This design was run with modified .lib files in place of the original ASAP7 PDK's. Gate delays, capacitances and power were changed (see the excerpt below), so these are not the results of the original ASAP7. The PDK's .lef, .gds and wire RC files are unchanged.

$ cat src/rtl/arb_mux_pkg.sv
// Shared constants for the arbitrated multiplexer: the arbitration mode encodings.
package arb_mux_pkg;
  localparam int MODE_FIXED = 0;
  localparam int MODE_RR    = 1;
endpackage

$ cat src/rtl/arb_mux_if.sv
// Channel-side and output-side handshake bundle for arb_mux.
// The master modport is the traffic source/sink; the slave modport is the mux.
interface arb_mux_if #(
  parameter int W = 8,
  parameter int N = 4
);
  localparam int SW = $clog2(N);

  logic [N-1:0]   in_valid;
  logic [N*W-1:0] in_data;
  logic [N-1:0]   in_ready;
  logic           out_valid;
  logic [W-1:0]   out_data;
  logic [SW-1:0]  out_sel;
  logic           out_ready;

  modport master (
    output in_valid, in_data, out_ready,
    input  in_ready, out_valid, out_data, out_sel
  );

  modport slave (
    input  in_valid, in_data, out_ready,
    output in_ready, out_valid, out_data, out_sel
  );
endinterface

$ cat src/rtl/arb_mux_rr_arbiter.sv
// One-hot grant generator: fixed lowest-index priority or round-robin search
// starting at ptr and wrapping from N-1 back to 0.
module rr_arbiter
  import arb_mux_pkg::*;
#(
  parameter int N    = 4,
  parameter int MODE = MODE_RR,
  localparam int SW  = $clog2(N)
) (
  input  logic [N-1:0]  req,
  input  logic [SW-1:0] ptr,
  output logic [N-1:0]  grant
);
  logic [SW:0] start;
  logic [SW:0] idx;
  logic        found;

  always_comb begin
    grant = '0;
    found = 1'b0;
    idx   = '0;
    start = (MODE == MODE_RR) ? {1'b0, ptr} : '0;
    // One extra index bit keeps start+k from overflowing before the mod-N fold.
    for (int k = 0; k < N; k++) begin
      idx = start + (SW+1)'(k);
      if (idx >= (SW+1)'(N)) idx = idx - (SW+1)'(N);
      if (!found && req[idx[SW-1:0]]) begin
        grant[idx[SW-1:0]] = 1'b1;
        found              = 1'b1;
      end
    end
  end
endmodule

$ cat src/rtl/arb_mux.sv
// N-to-1 arbitrated multiplexer with a single registered output stage that
// refills in the same edge it drains, giving one word per cycle.
module arb_mux
  import arb_mux_pkg::*;
#(
  parameter int W    = 8,
  parameter int N    = 4,
  parameter int MODE = MODE_RR
) (
  input logic       clk,
  input logic       rst_n,
  arb_mux_if.slave  bus
);
  localparam int SW = $clog2(N);

  logic [N-1:0]  grant;
  logic [SW-1:0] ptr;
  logic [SW-1:0] g;
  logic [W-1:0]  sel_data;
  logic          load;
  logic          take;
  logic          out_valid_r;
  logic [W-1:0]  out_data_r;
  logic [SW-1:0] out_sel_r;

  rr_arbiter #(.N(N), .MODE(MODE)) u_arb (
    .req   (bus.in_valid),
    .ptr   (ptr),
    .grant (grant)
  );

  assign load = !out_valid_r || bus.out_ready;
  assign take = load && (|bus.in_valid);

  // rst_n gates in_ready because the empty register would otherwise look ready.
  assign bus.in_ready = grant & {N{load & rst_n}};

  always_comb begin
    g        = '0;
    sel_data = '0;
    for (int i = 0; i < N; i++) begin
      if (grant[i]) begin
        g        = SW'(i);
        sel_data = bus.in_data[i*W +: W];
      end
    end
  end

  // Output stage: drains and refills in one edge; ptr advances only on a transfer.
  always_ff @(posedge clk or negedge rst_n) begin
    if (!rst_n) begin
      out_valid_r <= 1'b0;
      out_data_r  <= '0;
      out_sel_r   <= '0;
      ptr         <= '0;
    end else begin
      if (load) out_valid_r <= |bus.in_valid;
      if (take) begin
        out_data_r <= sel_data;
        out_sel_r  <= g;
        if (MODE == MODE_RR) ptr <= (g == SW'(N-1)) ? '0 : g + SW'(1);
      end
    end
  end

  assign bus.out_valid = out_valid_r;
  assign bus.out_data  = out_data_r;
  assign bus.out_sel   = out_sel_r;
endmodule

$ cat src/flat_wrapper.sv
// flat-port wrapper written by rule: the top's interface ports become plain ports
module arb_mux_flat import arb_mux_pkg::*;
#(
  parameter int W    = 8,
  parameter int N    = 4,
  parameter int MODE = MODE_RR
)
  (clk, rst_n, bus_in_valid, bus_in_data, bus_out_ready, bus_in_ready, bus_out_valid, bus_out_data, bus_out_sel);
  arb_mux_if #(.W(W), .N(N)) bus_i ();
  input logic clk;
  input logic rst_n;
  input wire logic [$bits(bus_i.in_valid)-1:0] bus_in_valid;
  input wire logic [$bits(bus_i.in_data)-1:0] bus_in_data;
  input wire logic [$bits(bus_i.out_ready)-1:0] bus_out_ready;
  output wire logic [$bits(bus_i.in_ready)-1:0] bus_in_ready;
  output wire logic [$bits(bus_i.out_valid)-1:0] bus_out_valid;
  output wire logic [$bits(bus_i.out_data)-1:0] bus_out_data;
  output wire logic [$bits(bus_i.out_sel)-1:0] bus_out_sel;
  assign bus_i.in_valid = bus_in_valid;
  assign bus_i.in_data = bus_in_data;
  assign bus_i.out_ready = bus_out_ready;
  assign bus_in_ready = bus_i.in_ready;
  assign bus_out_valid = bus_i.out_valid;
  assign bus_out_data = bus_i.out_data;
  assign bus_out_sel = bus_i.out_sel;
  arb_mux #(.W(W), .N(N), .MODE(MODE)) u_core (.clk(clk), .rst_n(rst_n), .bus(bus_i));
endmodule
$ cat config.mk
export PLATFORM = asap7
export DESIGN_NAME = arb_mux_flat
export DESIGN_NICKNAME = d
export VERILOG_FILES = /design/src/rtl/arb_mux_pkg.sv /design/src/rtl/arb_mux_if.sv /design/src/rtl/arb_mux_rr_arbiter.sv /design/src/rtl/arb_mux.sv /design/src/flat_wrapper.sv
export SDC_FILE = /design/constraint.sdc
export NUM_CORES = 1
export LEC_CHECK = 0
export BC_NLDM_LIB_FILES = /design/modified/asap7sc7p5t_AO_RVT_FF_nldm_211120.lib /design/modified/asap7sc7p5t_INVBUF_RVT_FF_nldm_220122.lib /design/modified/asap7sc7p5t_OA_RVT_FF_nldm_211120.lib /design/modified/asap7sc7p5t_SIMPLE_RVT_FF_nldm_211120.lib /design/modified/asap7sc7p5t_SEQ_RVT_FF_nldm_220123.lib
export BUFFER_PORTS_ARGS = -buffer_cell BUFx2_ASAP7_75t_R
export CORE_MARGIN = 1
export CORE_UTILIZATION = 50
export CORNER = BC
export DETAILED_ROUTE_END_ITERATION = 10
export GPL_TIMING_DRIVEN = 0
export PLACE_DENSITY = 0.86
export SLEW_MARGIN = 10
export SYNTH_ARGS = -nofsm -noshare
export SYNTH_HDL_FRONTEND = slang
export SYNTH_SLANG_ARGS = --single-unit
$ cat constraint.sdc
# times in ps, capacitances in fF
create_clock -name clk -period 420 [get_ports clk]
set_clock_uncertainty 20 [all_clocks]
set_input_delay 84 -clock clk [delete_from_list [all_inputs] [get_ports clk]]
set_output_delay 84 -clock clk [all_outputs]
set_load 5 [all_outputs]
$ cat asap7_excerpts/config.mk
# From asap7/config.mk (excerpt)
# A value set with ?= is a default, which the design's own settings replace.
export DONT_USE_CELLS          = *x1p*_ASAP7* *xp*_ASAP7*
export DONT_USE_CELLS          += SDF* ICG*
export PLACE_DENSITY ?= 0.60
export MIN_ROUTING_LAYER       ?= M2
export MIN_CLK_ROUTING_LAYER   ?= M4
export MAX_ROUTING_LAYER       ?= M7
$ cat asap7_excerpts/tech.lef
# From asap7/lef/asap7_tech_1x_201209.lef (excerpt)
LAYER M2
  TYPE ROUTING ;
  DIRECTION HORIZONTAL ;
  WIDTH 0.018 ;
  PITCH 0.045 0.036 ;
END M2
LAYER M3
  TYPE ROUTING ;
  DIRECTION VERTICAL ;
  PITCH 0.036 ;
  WIDTH 0.018 ;
END M3
LAYER M4
  TYPE ROUTING ;
  DIRECTION HORIZONTAL ;
  PITCH 0.048 ;
  WIDTH 0.024 ;
END M4
LAYER M5
  TYPE ROUTING ;
  DIRECTION VERTICAL ;
  PITCH 0.048 ;
  WIDTH 0.024 ;
END M5
LAYER M6
  TYPE ROUTING ;
  DIRECTION HORIZONTAL ;
  PITCH 0.064 ;
  WIDTH 0.032 ;
END M6
LAYER M7
  TYPE ROUTING ;
  DIRECTION VERTICAL ;
  PITCH 0.064 ;
  WIDTH 0.032 ;
  TYPE ROUTING ;
  DIRECTION VERTICAL ;
END M7
# From asap7/lef/asap7sc7p5t_28_R_1x_220121a.lef (excerpt)
SITE asap7sc7p5t
  CLASS CORE ;
  SIZE 0.054 BY 0.270 ;
END asap7sc7p5t
$ cat asap7_excerpts/setRC.tcl
# From asap7/setRC.tcl (excerpt)
# Resistance in kohm and capacitance in fF, per um of wire. Final timing uses extracted values instead.
set_layer_rc -layer M2 -resistance 4.62311E-02 -capacitance 1.84542E-01
set_layer_rc -layer M3 -resistance 3.63251E-02 -capacitance 1.53955E-01
set_layer_rc -layer M4 -resistance 2.03083E-02 -capacitance 1.89434E-01
set_layer_rc -layer M5 -resistance 1.93005E-02 -capacitance 1.71593E-01
set_layer_rc -layer M6 -resistance 1.18619E-02 -capacitance 1.76146E-01
set_layer_rc -layer M7 -resistance 1.25311E-02 -capacitance 1.47030E-01
set_wire_rc -signal -resistance 3.23151E-02 -capacitance 1.73323E-01
set_wire_rc -clock -resistance 5.13971E-02 -capacitance 1.44549E-01
$ cat asap7_excerpts/modified/cells.lib
/* modified .lib (not the original values) */
/* Excerpt of the modified library that the flow read. It holds, for a selection of cell families,
   the type with the most instances after synthesis of the first run. Some cells of the worst setup
   path after layout of the first run are included. Delay tables are given for some arcs of that
   path, cut to the rows and columns near its slews and loads. Where several tables fit an arc's
   edges, the slowest sets its delay; tables that set no delay on this path are left out. The other
   tables are samples, cut to their first index points. All files have the units and conditions of
   the first. Other cells, attributes and tables are omitted. */
/* /design/modified/asap7sc7p5t_AO_RVT_FF_nldm_211120.lib (modified) */
library (asap7sc7p5t_AO_RVT_FF_nldm_211120) {
  delay_model : table_lookup;
  capacitive_load_unit (1,ff);
  leakage_power_unit : "1pW";
  time_unit : "1ps";
  voltage_unit : "1V";
  nom_voltage : 0.77;
  lu_table_template (delay_template_7x7_x1) {
    variable_1 : input_net_transition;
    variable_2 : total_output_net_capacitance;
  }
  power_lut_template (power_template_7x7_x1) {
    variable_1 : input_transition_time;
    variable_2 : total_output_net_capacitance;
  }
  cell (AO21x1_ASAP7_75t_R) {
    area : 0.08748;
    leakage_power () {
      value : 47.5688;
    }
    pin (Y) {
      direction : output;
      function : "(A1 * A2) + (B)";
      max_capacitance : 46.08;
      timing () {
        related_pin : "B";
        timing_sense : positive_unate;
        timing_type : combinational;
        when : "(!A1 * A2)";
        cell_fall (delay_template_7x7_x1) {
          index_1 ("10, 20");
          index_2 ("0.72, 1.44");
          values ( \
            "21.4139, 24.3196", \
            "24.1918, 27.1263" \
          );
        }
      }
      internal_power () {
        related_pin : "B";
        when : "(!A1 * !A2)";
        rise_power (power_template_7x7_x1) {
          index_1 ("5, 10, 20");
          index_2 ("0.72, 1.44");
          values ( \
            "0.117089, 0.122598", \
            "0.111467, 0.116", \
            "0.108175, 0.112284" \
          );
        }
      }
    }
    pin (A1) {
      direction : input;
      capacitance : 0.613808;
      rise_capacitance : 0.613808;
      fall_capacitance : 0.605481;
    }
    pin (A2) {
      direction : input;
      capacitance : 0.627831;
      rise_capacitance : 0.627831;
      fall_capacitance : 0.627661;
    }
    pin (B) {
      direction : input;
      capacitance : 0.628118;
      rise_capacitance : 0.62055;
      fall_capacitance : 0.628118;
    }
  }
}
/* /design/modified/asap7sc7p5t_INVBUF_RVT_FF_nldm_220122.lib (modified) */
library (asap7sc7p5t_INVBUF_RVT_FF_nldm_211120) {
  lu_table_template (delay_template_7x7_x1) {
    variable_1 : input_net_transition;
    variable_2 : total_output_net_capacitance;
  }
  cell (BUFx2_ASAP7_75t_R) {
    area : 0.0729;
    leakage_power () {
      value : 68.7131;
    }
    pin (Y) {
      direction : output;
      function : "A";
      max_capacitance : 92.16;
    }
    pin (A) {
      direction : input;
      capacitance : 0.571272;
      rise_capacitance : 0.571272;
      fall_capacitance : 0.570939;
    }
  }
  cell (BUFx6f_ASAP7_75t_R) {
    area : 0.1458;
    pin (Y) {
      direction : output;
      function : "A";
      max_capacitance : 184.32;
      timing () {
        related_pin : "A";
        timing_sense : positive_unate;
        timing_type : combinational;
        cell_fall (delay_template_7x7_x1) {
          index_1 ("20, 40, 80");
          index_2 ("5.76, 11.52");
          values ( \
            "23.8718, 27.4494", \
            "29.8188, 33.5623", \
            "38.192, 42.218" \
          );
        }
      }
    }
    pin (A) {
      direction : input;
      capacitance : 1.31983;
      rise_capacitance : 1.31983;
      fall_capacitance : 1.31632;
    }
  }
  cell (INVx1_ASAP7_75t_R) {
    area : 0.04374;
    leakage_power () {
      value : 31.3116;
    }
    pin (Y) {
      direction : output;
      function : "!A";
      max_capacitance : 46.08;
      timing () {
        related_pin : "A";
        timing_sense : negative_unate;
        timing_type : combinational;
        cell_rise (delay_template_7x7_x1) {
          index_1 ("5, 10, 20");
          index_2 ("0.72, 1.44");
          values ( \
            "5.92027, 8.17137", \
            "7.60503, 10.0883", \
            "9.98929, 13.2878" \
          );
        }
      }
    }
    pin (A) {
      direction : input;
      capacitance : 0.758925;
      rise_capacitance : 0.758883;
      fall_capacitance : 0.758925;
    }
  }
}
/* /design/modified/asap7sc7p5t_OA_RVT_FF_nldm_211120.lib (modified) */
library (asap7sc7p5t_OA_RVT_FF_nldm_211120) {
  lu_table_template (delay_template_7x7_x1) {
    variable_1 : input_net_transition;
    variable_2 : total_output_net_capacitance;
  }
  power_lut_template (power_template_7x7_x1) {
    variable_1 : input_transition_time;
    variable_2 : total_output_net_capacitance;
  }
  cell (OA22x2_ASAP7_75t_R) {
    area : 0.1458;
    leakage_power () {
      value : 92.5668;
    }
    pin (Y) {
      direction : output;
      function : "(A1 * B1) + (A1 * B2) + (A2 * B1) + (A2 * B2)";
      max_capacitance : 92.16;
      timing () {
        related_pin : "A1";
        timing_sense : positive_unate;
        timing_type : combinational;
        cell_rise (delay_template_7x7_x1) {
          index_1 ("5, 10");
          index_2 ("1.44, 2.88");
          values ( \
            "20.123, 23.1596", \
            "21.7229, 24.7933" \
          );
        }
      }
      internal_power () {
        related_pin : "B2";
        when : "(!A1 * A2 * !B1)";
        rise_power (power_template_7x7_x1) {
          index_1 ("5, 10");
          index_2 ("1.44, 2.88, 5.76");
          values ( \
            "0.22689, 0.236849, 0.24856", \
            "0.220821, 0.230387, 0.242222" \
          );
        }
      }
    }
    pin (A1) {
      direction : input;
      capacitance : 0.610814;
      rise_capacitance : 0.603169;
      fall_capacitance : 0.610814;
    }
    pin (A2) {
      direction : input;
      capacitance : 0.649591;
      rise_capacitance : 0.649288;
      fall_capacitance : 0.649591;
    }
    pin (B1) {
      direction : input;
      capacitance : 0.563203;
      rise_capacitance : 0.563203;
      fall_capacitance : 0.562858;
    }
    pin (B2) {
      direction : input;
      capacitance : 0.618206;
      rise_capacitance : 0.618206;
      fall_capacitance : 0.611621;
    }
  }
}
/* /design/modified/asap7sc7p5t_SIMPLE_RVT_FF_nldm_211120.lib (modified) */
library (asap7sc7p5t_SIMPLE_RVT_FF_nldm_250407) {
  lu_table_template (delay_template_7x7) {
    variable_1 : input_net_transition;
    variable_2 : total_output_net_capacitance;
  }
  cell (AND2x2_ASAP7_75t_R) {
    area : 0.08748;
    cell_leakage_power : 98.7007;
    leakage_power () {
      value : 98.7007;
    }
    pin (Y) {
      direction : output;
      function : "(A * B)";
      max_capacitance : 92.16;
      timing () {
        related_pin : "B";
        timing_sense : positive_unate;
        timing_type : combinational;
        cell_fall (delay_template_7x7) {
          index_1 ("10, 20, 40");
          index_2 ("1.44, 2.88");
          values ( \
            "15.7272, 17.993", \
            "18.9573, 21.2077", \
            "23.8154, 26.2081" \
          );
        }
      }
    }
    pin (A) {
      direction : input;
      capacitance : 0.831325;
      rise_capacitance : 0.831325;
      fall_capacitance : 0.814727;
    }
    pin (B) {
      direction : input;
      capacitance : 0.848206;
      rise_capacitance : 0.846924;
      fall_capacitance : 0.848206;
    }
  }
  cell (NOR2x2_ASAP7_75t_R) {
    area : 0.1458;
    cell_leakage_power : 73.3986;
    leakage_power () {
      value : 73.3986;
    }
    pin (Y) {
      direction : output;
      function : "(!A * !B)";
      max_capacitance : 92.16;
      timing () {
        related_pin : "A";
        timing_sense : negative_unate;
        timing_type : combinational;
        cell_fall (delay_template_7x7) {
          index_1 ("20, 40, 80");
          index_2 ("1.44, 2.88");
          values ( \
            "16.1806, 19.6602", \
            "20.804, 25.3808", \
            "27.0843, 32.9961" \
          );
        }
      }
    }
    pin (A) {
      direction : input;
      capacitance : 2.55106;
      rise_capacitance : 2.46692;
      fall_capacitance : 2.55106;
    }
    pin (B) {
      direction : input;
      capacitance : 2.69416;
      rise_capacitance : 2.69416;
      fall_capacitance : 2.68906;
    }
  }
  cell (OR3x1_ASAP7_75t_R) {
    area : 0.08748;
    cell_leakage_power : 48.7805;
    leakage_power () {
      value : 48.7805;
    }
    pin (Y) {
      direction : output;
      function : "(A) + (B) + (C)";
      max_capacitance : 46.08;
      timing () {
        related_pin : "A";
        timing_sense : positive_unate;
        timing_type : combinational;
        cell_rise (delay_template_7x7) {
          index_1 ("5, 10, 20");
          index_2 ("0.72, 1.44, 2.88");
          values ( \
            "9.08683, 10.9802, 14.5289", \
            "10.3669, 12.2626, 15.8182", \
            "12.1154, 14.0384, 17.6426" \
          );
        }
      }
    }
    pin (A) {
      direction : input;
      capacitance : 0.797508;
      rise_capacitance : 0.797508;
      fall_capacitance : 0.79601;
    }
    pin (B) {
      direction : input;
      capacitance : 0.748088;
      rise_capacitance : 0.733781;
      fall_capacitance : 0.748088;
    }
    pin (C) {
      direction : input;
      capacitance : 0.788447;
      rise_capacitance : 0.772459;
      fall_capacitance : 0.788447;
    }
  }
  cell (TIEHIx1_ASAP7_75t_R) {
    area : 0.04374;
    cell_leakage_power : 0.717822;
    leakage_power () {
      value : 0.717822;
    }
    pin (H) {
      direction : output;
      function : "1";
    }
  }
}
/* /design/modified/asap7sc7p5t_SEQ_RVT_FF_nldm_220123.lib (modified) */
library (asap7sc7p5t_SEQ_RVT_FF_nldm_220123) {
  lu_table_template (delay_template_7x7) {
    variable_1 : input_net_transition;
    variable_2 : total_output_net_capacitance;
  }
  power_lut_template (passive_power_template_7x1) {
    variable_1 : input_transition_time;
  }
  cell (DFFASRHQNx1_ASAP7_75t_R) {
    area : 0.37908;
    leakage_power () {
      value : 181.137;
    }
    pin (QN) {
      direction : output;
      function : "IQN";
      max_capacitance : 46.08;
      timing () {
        related_pin : "CLK";
        timing_sense : non_unate;
        timing_type : rising_edge;
        cell_rise (delay_template_7x7) {
          index_1 ("5, 10");
          index_2 ("0.72, 1.44");
          values ( \
            "40.2689, 44.1186", \
            "41.9203, 45.7811" \
          );
        }
      }
    }
    pin (CLK) {
      direction : input;
      capacitance : 0.518247;
      rise_capacitance : 0.518247;
      fall_capacitance : 0.518047;
      internal_power () {
        when : "(!D * !RESETN * !SETN * !QN)";
        rise_power (passive_power_template_7x1) {
          index_1 ("5, 10, 20");
          values ( \
            "0.21408, 0.210982, 0.207982" \
          );
        }
      }
    }
    pin (D) {
      direction : input;
      capacitance : 0.642132;
      rise_capacitance : 0.642132;
      fall_capacitance : 0.639126;
    }
    pin (RESETN) {
      direction : input;
      capacitance : 0.826996;
      rise_capacitance : 0.826996;
      fall_capacitance : 0.824312;
    }
    pin (SETN) {
      direction : input;
      capacitance : 1.19939;
      rise_capacitance : 1.19697;
      fall_capacitance : 1.19939;
    }
    ff (IQN,IQNN) {
      clear : "!SETN";
      clocked_on : "CLK";
      next_state : "!D";
      preset : "!RESETN";
    }
  }
}
(results with the modified .lib)
=== Word level (Yosys, flattened, before mapping) ===
Cells that the tools add are included.

* Bits in registers: 13
* Output and inout port bits: 15

* Add/subtract/negate cells: 8
* $lt $le $gt $ge: 12
* Equal/unequal tests: 1
* Muxes and demuxes: 35
* Bitwise operators: 5
* Reduce and logical (&&, ||, !) cells: 14

{| class="wikitable"
|+ Operators by type and width
! kind !! number
|-
| $mux 8 || 4
|-
| $mux 4 || 4
|-
| $mux 2 || 7
|-
| $lt 2x3->1 const B || 4
|-
| $mux 1 || 12
|-
| $or 4x4->4 || 3
|-
| $ge 3x3->1 const B || 3
|-
| $bmux 1 s2 || 4
|-
| $demux 1 s2 || 4
|-
| $ge 2x1->1 const B || 4
|-
| $logic_and 1x1->1 || 8
|-
| $sub 2x1->2 const B || 4
|-
| $add 2x2->3 const B || 2
|-
| $and 4x4->4 || 1
|-
| $logic_not 1->1 || 4
|-
| $reduce_or 4->1 || 1
|-
| $add 2x1->3 const B || 1
|-
| $ge 2x3->1 const B || 1
|-
| $add 2x1->2 const B || 1
|-
| $eq 2x2->1 const B || 1
|-
| $and 1x1->1 || 1
|-
| $logic_or 1x1->1 || 1
|}

=== Longest topological paths before layout ===
Gate-level depths: netlist of the first run.

* Depth after elaboration: 19
* Gate-level depth with buffers: 7
* Gate-level depth less buffers: 5

=== Hierarchy ===
Synthesis of the first run repeated with hierarchy kept, for this count alone.

* Cell total of the unflattened synthesis: 124
* Area total of the unflattened synthesis: 14.770 um^2

{| class="wikitable"
|+ By module, submodules not included
! module !! instances !! cells each !! area each (um^2) !! sequential area each (um^2)
|-
| arb_mux || 1 || 102 || 12.568 || 4.928
|-
| rr_arbiter || 1 || 22 || 2.202 || 0.000
|}

=== Worst setup path before layout of the first run ===
Ideal clock, no wire load.

* Path type: input port to output port
* From: in bus_in_valid[0]
* To: out bus_in_ready[2]
* Arrival time: 213.2 ps
* Data required time: 316.0 ps
* Slack: 102.8 ps
* Cell stages on the path: 6
* Path buffers: 2
* Cells stage by stage: BUFx6f -> NOR2x2 -> AO21x1 -> AO32x1 -> BUFx6f -> AND2x2

* Cells in the longest elaborated chain, start to end: 13
* Elaborated cells on any way between the ends: 25
* Classes of those cells: mux (15); bitwise (4); reduce/logical (6)

{| class="wikitable"
|+ RTL lines
! item !! RTL line !! text
|-
| start: declaration || flat_wrapper.sv:12 || <nowiki>input wire logic [$bits(bus_i.in_valid)-1:0] bus_in_valid;</nowiki>
|-
| $bmux 1 s2 || arb_mux_rr_arbiter.sv:27 || <nowiki>if (!found && req[idx[SW-1:0]]) begin</nowiki>
|-
| $mux 1 (implied by the code) || arb_mux_rr_arbiter.sv:27 ||
|-
| $mux 1 || arb_mux_rr_arbiter.sv:27 ||
|-
| $logic_not 1->1 || arb_mux_rr_arbiter.sv:27 ||
|-
| $logic_and 1x1->1 || arb_mux_rr_arbiter.sv:27 ||
|-
| $mux 1 || arb_mux_rr_arbiter.sv:27 ||
|-
| $logic_not 1->1 || arb_mux_rr_arbiter.sv:27 ||
|-
| $logic_and 1x1->1 || arb_mux_rr_arbiter.sv:27 ||
|-
| $mux 1 || arb_mux_rr_arbiter.sv:27 ||
|-
| $logic_not 1->1 || arb_mux_rr_arbiter.sv:27 ||
|-
| $logic_and 1x1->1 || arb_mux_rr_arbiter.sv:27 ||
|-
| $mux 4 (*) || arb_mux_rr_arbiter.sv:27 ||
|-
| $and 4x4->4 (*) || arb_mux.sv:36 || <nowiki>assign bus.in_ready = grant & {N{load & rst_n}};</nowiki>
|-
| end: declaration || flat_wrapper.sv:15 || <nowiki>output wire logic [$bits(bus_i.in_ready)-1:0] bus_in_ready;</nowiki>
|}

Every way passes the cells marked *; elsewhere a longest branch is shown, timed or not. The select of a mux whose other input is x is not followed.

=== Worst setup path in the final report of the first run ===
* From: in bus_in_valid[3]
* To: out bus_in_ready[2]

Same word-level chain as after synthesis.

=== Cells and area after synthesis of the first run, for the excerpt's cell types ===
{| class="wikitable"
|+ Instances and area
! cell !! number !! total area (um^2)
|-
| INVx1 || 16 || 0.700
|-
| DFFASRHQNx1 || 13 || 4.928
|-
| AO21x1 || 10 || 0.875
|-
| OA22x2 || 8 || 1.166
|-
| AND2x2 || 6 || 0.525
|-
| BUFx2 || 5 || 0.364
|-
| OR3x1 || 3 || 0.262
|-
| BUFx6f || 2 || 0.292
|-
| NOR2x2 || 1 || 0.146
|-
| TIEHIx1 || 1 || 0.044
|-
| types not in the excerpt (10) || 30 || 3.820
|-
| total || 95 || 13.122
|}

=== Worst setup path after layout of the first run, arc by arc ===
Extracted parasitics: loads include the wires, and delays are computed at the effective capacitance, not at the whole load.

* Path type: input port to output port
* Input arrival: 84.0 ps

{| class="wikitable"
|+ Arcs
! cell !! pins !! edge in and out !! input wire delay (ps) !! input transition (ps) !! fanout !! load capacitance (fF) !! cell delay (ps)
|-
| BUFx2 || A -> Y || rise -> rise || 0.0 || 0.1 || 5 || 6.13 || 23.8
|-
| NOR2x2 || A -> Y || rise -> fall || 0.7 || 28.8 || 2 || 1.67 || 18.8
|-
| AO21x1 || B -> Y || fall -> fall || 0.2 || 19.7 || 1 || 0.49 || 23.2
|-
| AO32x1 || B2 -> Y || fall -> fall || 0.0 || 8.5 || 2 || 2.18 || 35.2
|-
| BUFx6f || A -> Y || fall -> fall || 0.2 || 21.5 || 10 || 8.55 || 25.5
|-
| AND2x2 || B -> Y || fall -> fall || 1.4 || 16.0 || 1 || 0.63 || 16.4
|-
| BUFx2 || A -> Y || fall -> fall || 0.0 || 5.5 || 1 || 5.20 || 24.6
|}

* Arrival time: 254.6 ps
* Data required time: 316.0 ps
* Slack: 61.4 ps

(results with the modified .lib)
==> flow_summary.yaml, run 1 <==
outcome:
  status: "finished, final reports clean"
clock_network:
  cts_tree: "done"
  cts_setup_buffers: 0
  path_clk_slew_ps: 23
  clk-insertion-delay-late_ps: 41
  clockBufferDepth: 2
  htree_num_levels: 1
  cts-buffers-inserted: 3
  post_cts_resized: 0
  cts_hold_buf: 0
  cts.sinks: 13
  clockRootBuffer: "BUFx2"
worst_setup_path:
  arrival_ps: 255
  crit_path_max_fanout: 10
  r2r-end: "u_core.bus.out_data[1]"
  critPathCaptureType: "primary output"
  r2r_slack_ps: 161
  startpoint_type: "primary input"
  required_ps: 316
  crit_type: "primary input to primary output"
  r2r_start: "u_core.ptr[1]"
  ff2ff_path_depth: 7
  startpoint: "bus_in_valid[3]"
placed_design:
  placed_cells: 193
  placed_cell_area_um2: 18.3
  port_buffers: 50
  pre_cts_ws_ps: 62.3
  routabilityCongestion: 0.470
  dp_hpwl_um: 273
sta:
  setup_tns_ps: 0
  period_needed_ps: 359
  clock.fmax_ghz: 2.79
  slew_viol_final: 0
  rsz0062_at_grt: "false"
  slew_headroom_pct: 80.6
  whs_ps: 29.1
  finalCritPeriodShare_pct: 85.4
  worst_pin_slew_ps: 62.1
  finalSetupViolCount: 0
  hold_viol_final: 0
  fin_ws_ps: 61.4
route:
  routed_wl_um: 341
  wl_m4_um: 45
  routedLengthm2_um: 105
  m3_length_um: 160
  first_pass_iters: 4
  dr_total_vias: 1235
  ant_nets: 0
  wl_per_cell_um: 1.73
  drt-initial-drc-count: 16
  drc: 0
  viasPerCell: 6.27
yosys:
  ys_ff_latch: 13
  yosysSeqAreaShare_pct: 37.6
  synthCells: 95
  yosysWarningCount: 1
  yosysUniqueCellTypes: 20
  syn_avg_cell_area_um2: 0.138
  syn_area_um2: 13.1
floorplan:
  pin_count: 54
  rows: 18
  die_w_um: 7.12
  dieArea_um2: 50.7
  die_y_um: 7.12
  start_util_pct: 53.2
  coreArea_um2: 24.7
global_route:
  grt_max_degree: 15
  grt_usage_pct: 8.45
  first_global_vias: 1175
  grt_overflow: 0
  grt_pass1_wl_um: 542
final_layout:
  stdcell_count: 197
  layout-drive-gt1-share_pct: 59.0
  nets: 201
  design_area_um2: 18.6
  diodes: 0
  area_growth_pct: 42.0
worst_hold_path:
  hold_class: "primary input to async pin"
power_and_ir_drop:
  leakage_nw: 6.93
  powerDensity_mw_per_mm2: 8930
  vdd_drop_max_v: 0.00446
run:
  cap_violations: 0
## worst max-delay path, cell delays in order
cell and delay, ps:
BUFx2 24, NOR2x2 19, AO21x1 23, AO32x1 35, BUFx6f 26, AND2x2 16
BUFx2 25
## registers in the layout, indices dropped and copies added, names as in the netlist
register              count
u_core.bus.out_data       8
u_core.ptr                2
u_core.bus.out_sel        2
u_core.bus.out_valid      1
## stage by stage
stage | power, mW | utilization (%)
CTS | 0.167 | 75.5
finish | 0.166 | 75.5
floorplan | 0.113 | -
detailed placement | 0.139 | 74.3
global route | 0.172 | 75.5
global placement | 0.137 | 74.3
## routing by layer
layer,GRT usage (%),vias to the layer above,share of wire (%)
M5,4.52,0,8.8
M1,-,463,-
M3,16.5,116,47
M4,3.51,27,13
M7,0,-,0
M6,0,0,0
M2,16.9,629,31
## how the worst max path moves through the flow
stage	endpoint	slack, ps	cells after the start
6_report	bus_in_ready[2]	61	7
5_1_grt	bus_in_ready[0]	54	7
2_1_floorplan	bus_in_ready[2]	103	6
4_1_cts	bus_in_ready[0]	61	7
3_3_place_gp	bus_in_ready[2]	64	7
3_5_place_dp	bus_in_ready[2]	62	7
## synth_stat cells (all sizes together)
library cell	n	share of area (%)
AO21	10	6.7
OR4	1	0.78
TIEHI	1	0.33
AND2	6	4.0
INV	16	5.3
AOI21	2	1.8
NOR2	1	1.1
DFFASRHQN	13	38
OA22	8	8.9
BUF	10	7.2
OAI21	5	4.4
OA211	1	0.89
OAI22	1	1.1
AO222	8	11
OA21	7	5.4
AO32	2	1.8
OR3	3	2.0
## layout make-up
cell class              count  area [um^2]
fillers                   150         6.04
inverters                  16        0.700
clock buffers               4        0.292
well taps                  36         1.05
repair buffers             50         3.65
flip-flops and latches     13         4.93
tie cells                  13        0.569
plain buffers              10        0.948
multi-input cells          55         6.50
## power by group
part           internal, mW  switching, mW
clock                0.0127         0.0157
combinational        0.0454         0.0525
sequential           0.0354        0.00458
## kinds of logic (layout without fill, tap and decap cells)
logic type,after synthesis,count (layout),share of synthesized area [%]
compound gates,44,44,41.7
buf+inv,26,80,12.6
flops,13,13,37.6
simple gates,11,11,7.89
other cells,1,13,0.333
## layout by cell type (no fill, tap or decap)
| master | count |
|---|---|
| TIEHIx1 | 13 |
| BUFx2 | 59 |
| DFFASRHQNx1 | 13 |
| OAI22x1 | 1 |
| AO21x1 | 10 |
| INVx1 | 16 |
| NOR2x2 | 1 |
| OAI21x1 | 5 |
| AO32x1 | 2 |
| BUFx6f | 2 |
| OA21x2 | 7 |
| BUFx3 | 2 |
| OR4x1 | 1 |
| OA22x2 | 8 |
| AOI21x1 | 2 |
| OR3x1 | 3 |
| OA211x2 | 1 |
| AND2x2 | 6 |
| AO222x2 | 8 |
| BUFx4f | 1 |
No activity file was read; power rests on OpenSTA's default activity.
==> run 2, diff against run 1 <==
CORE_UTILIZATION = 48   (was 50)
PLACE_DENSITY = 0.81   (was 0.86)
SKIP_LAST_GASP = 1   (was unset)
SYNTH_HIERARCHICAL = 1   (was unset)
SYNTH_MINIMUM_KEEP_SIZE = 0   (was unset)
clock period = 360 ps   (was 420 ps; I/O delays follow)
(results with the modified .lib)
==> flow_summary.yaml, run 2 <==
route:
  wl_per_cell_um: 1.50
  ant_nets: 0
  top_layer_used: "M5"
  m3_length_um: 166
  routed_wl_um: 347
  dr_total_vias: 1422
  first_pass_iters: 2
  drc: 0
  drt-initial-drc-count: 18
  routedLengthm2_um: 107
  wl_m4_um: 34
  viasPerCell: 6.13
final_layout:
  nets: 232
  regArea_um2: 4.93
  diodes: 0
  largest_register_ffs: 8
  nFillCells: 168
  layout-drive-gt1-share_pct: 47.4
  area_growth_pct: 40.0
  layout_commonest_cell: "BUFx2"
  mostFrequentLayoutCells: "BUFx2 (59), INVx1 (20), AND3x1 (16)"
  multi_input_area_um2: 8.05
yosys:
  netlist_top_cells_count: "INVx1 (21), AND3x1 (16), DFFASRHQNx1 (13), OA21x2 (13), AO21x1 (11)"
  yosysWarningCount: 34
  yosysTopAreaCellShare_pct: 33.4
  synth_most_common_cell: "INVx1"
  async_flop_share_pct: 100
  synthCells: 124
  syn_avg_cell_area_um2: 0.119
  synthFlopType: "DFFASRHQNx1"
  yosysSeqAreaShare_pct: 33.4
  ys_ff_latch: 13
  syn_area_um2: 14.8
  yosysUniqueCellTypes: 21
  synth_top_area_cell: "DFFASRHQNx1"
  synth.area.top_cells: "DFFASRHQNx1 (33%), AND3x1 (9.5%), OA21x2 (9.0%), AO22x1 (7.1%), AO21x1 (6.5%)"
clock_network:
  cts_tree: "done"
  cts-buffers-inserted: 3
  htree_num_levels: 1
  cts.sinks: 13
  clockRootBuffer: "BUFx2"
  clk-insertion-delay-late_ps: 41
  cts_hold_buf: 0
  path_clk_slew_ps: 23
  clockBufferDepth: 2
sta:
  finalSetupViolCount: 0
  clock.fmax_ghz: 2.89
  hold_viol_final: 0
  period_needed_ps: 346
  slew_viol_final: 0
  finalCritPeriodShare_pct: 96.2
  whs_ps: 16.4
  slew_headroom_pct: 72.5
  rsz0062_at_grt: "false"
  setup_tns_ps: 0
  worst_pin_slew_ps: 87.9
placed_design:
  port_buffers: 53
  dp_hpwl_um: 293
  routabilityCongestion: 0.493
floorplan:
  pin_count: 54
  start_util_pct: 49.7
  coreArea_um2: 29.7
  die_y_um: 7.55
  rows: 20
  dieArea_um2: 57.0
  die_w_um: 7.55
worst_setup_path:
  crit_path_max_fanout: 10
  arrival_ps: 254
  startpoint_type: "flip-flop"
  crit_type: "flip-flop to primary output"
  ff2ff_path_depth: 10
  critPathCaptureType: "primary output"
  startpoint: "u_core/ptr[1]"
  r2r-end: "u_core/bus.out_data[2]"
  r2r_slack_ps: 53
  required_ps: 268
  r2r_start: "u_core/ptr[1]"
global_route:
  first_global_vias: 1425
  grt_pass1_wl_um: 582
  grt_max_degree: 15
  grt_usage_pct: 7.76
  grt_overflow: 0
power_and_ir_drop:
  switching_share_pct: 47.8
  p_total_mw: 0.233
  powerDensity_mw_per_mm2: 11300
  cell_internal_pwr_mw: 0.122
  power.share.clock_pct: 13.7
  switchingPower_mw: 0.111
  combPwrFrac_pct: 65.6
  leakage_nw: 8.70
  power_frac_seq_pct: 20.7
  vdd_drop_max_v: 0.00587
run:
  cap_violations: 0
outcome:
  status: "finished, final reports clean"
worst_hold_path:
  hold_class: "primary input to async pin"
==> run 2: worst max-delay path, cell delays in order, from the launching register on <==
cell and delay [ps]:
DFFASRHQNx1 47, INVx1 12, BUFx4f 26, INVx2 13, OAI21x1 10, AO32x2 38
BUFx6f 24, AND2x2 17, BUFx2 25
==> run 2: stage by stage <==
stage	utilization, %	area, um^2	worst slack (ps)	instances
floorplan	-	15.3	51.9	136
global placement	68.3	20.3	6.16	229
detailed placement	68.3	20.3	3.64	229
CTS	69.9	20.8	2.19	234
global route	69.5	20.7	5.90	232
finish	69.5	20.7	13.6	232
==> run 2: how the worst max path moves through the flow <==
stage,to,slack [ps],cells after the start
floorplan,bus_in_ready[2],52,5
global placement,bus_in_ready[2],6,7
detailed placement,bus_in_ready[2],4,7
CTS,bus_in_ready[1],2,7
global route,bus_in_ready[2],6,8
finish,bus_in_ready[2],14,8
==> run 2: area by class of cell <==
class                   instances  share of cell area, %
inverters                      21                   4.51
plain buffers                   7                   3.81
repair buffers                 54                   19.1
well taps                      40                   5.64
clock buffers                   4                   1.41
flip-flops and latches         13                   23.8
tie cells                      13                   2.75
multi-input cells              80                   38.9
==> run 2: kinds of logic after synthesis <==
logic type             synth area share, %
AOI/OAI and AO/OA                     33.8
buffers and inverters                 11.9
DFF                                   33.4
other                                0.296
and+or+nand+nor                       20.6
==> run 2: metal layers <==
layer | up-vias | track usage (%)
M7 | - | 0
M6 | 0 | 0
M5 | 0 | 5.65
M4 | 42 | 1.29
M3 | 116 | 16.0
M2 | 712 | 15.1
M1 | 552 | -
==> run 2: what timing repair did <==
action                     CTS  global route
setup buffers                1             0
gates cloned                 0             0
gates resized for setup      3             2
pin swaps                    1             0
setup endpoints to repair    1             4
==> run 2: power groups by stage <==
stage / registers (mW) / logic, mW / clock network, mW
3_3_place_gp: 0.0492 / 0.149 / 0
3_5_place_dp: 0.0493 / 0.151 / 0
4_1_cts: 0.0483 / 0.154 / 0.0323
6_report: 0.0482 / 0.153 / 0.0320
5_1_grt: 0.0489 / 0.159 / 0.0340
2_1_floorplan: 0.0487 / 0.114 / 0
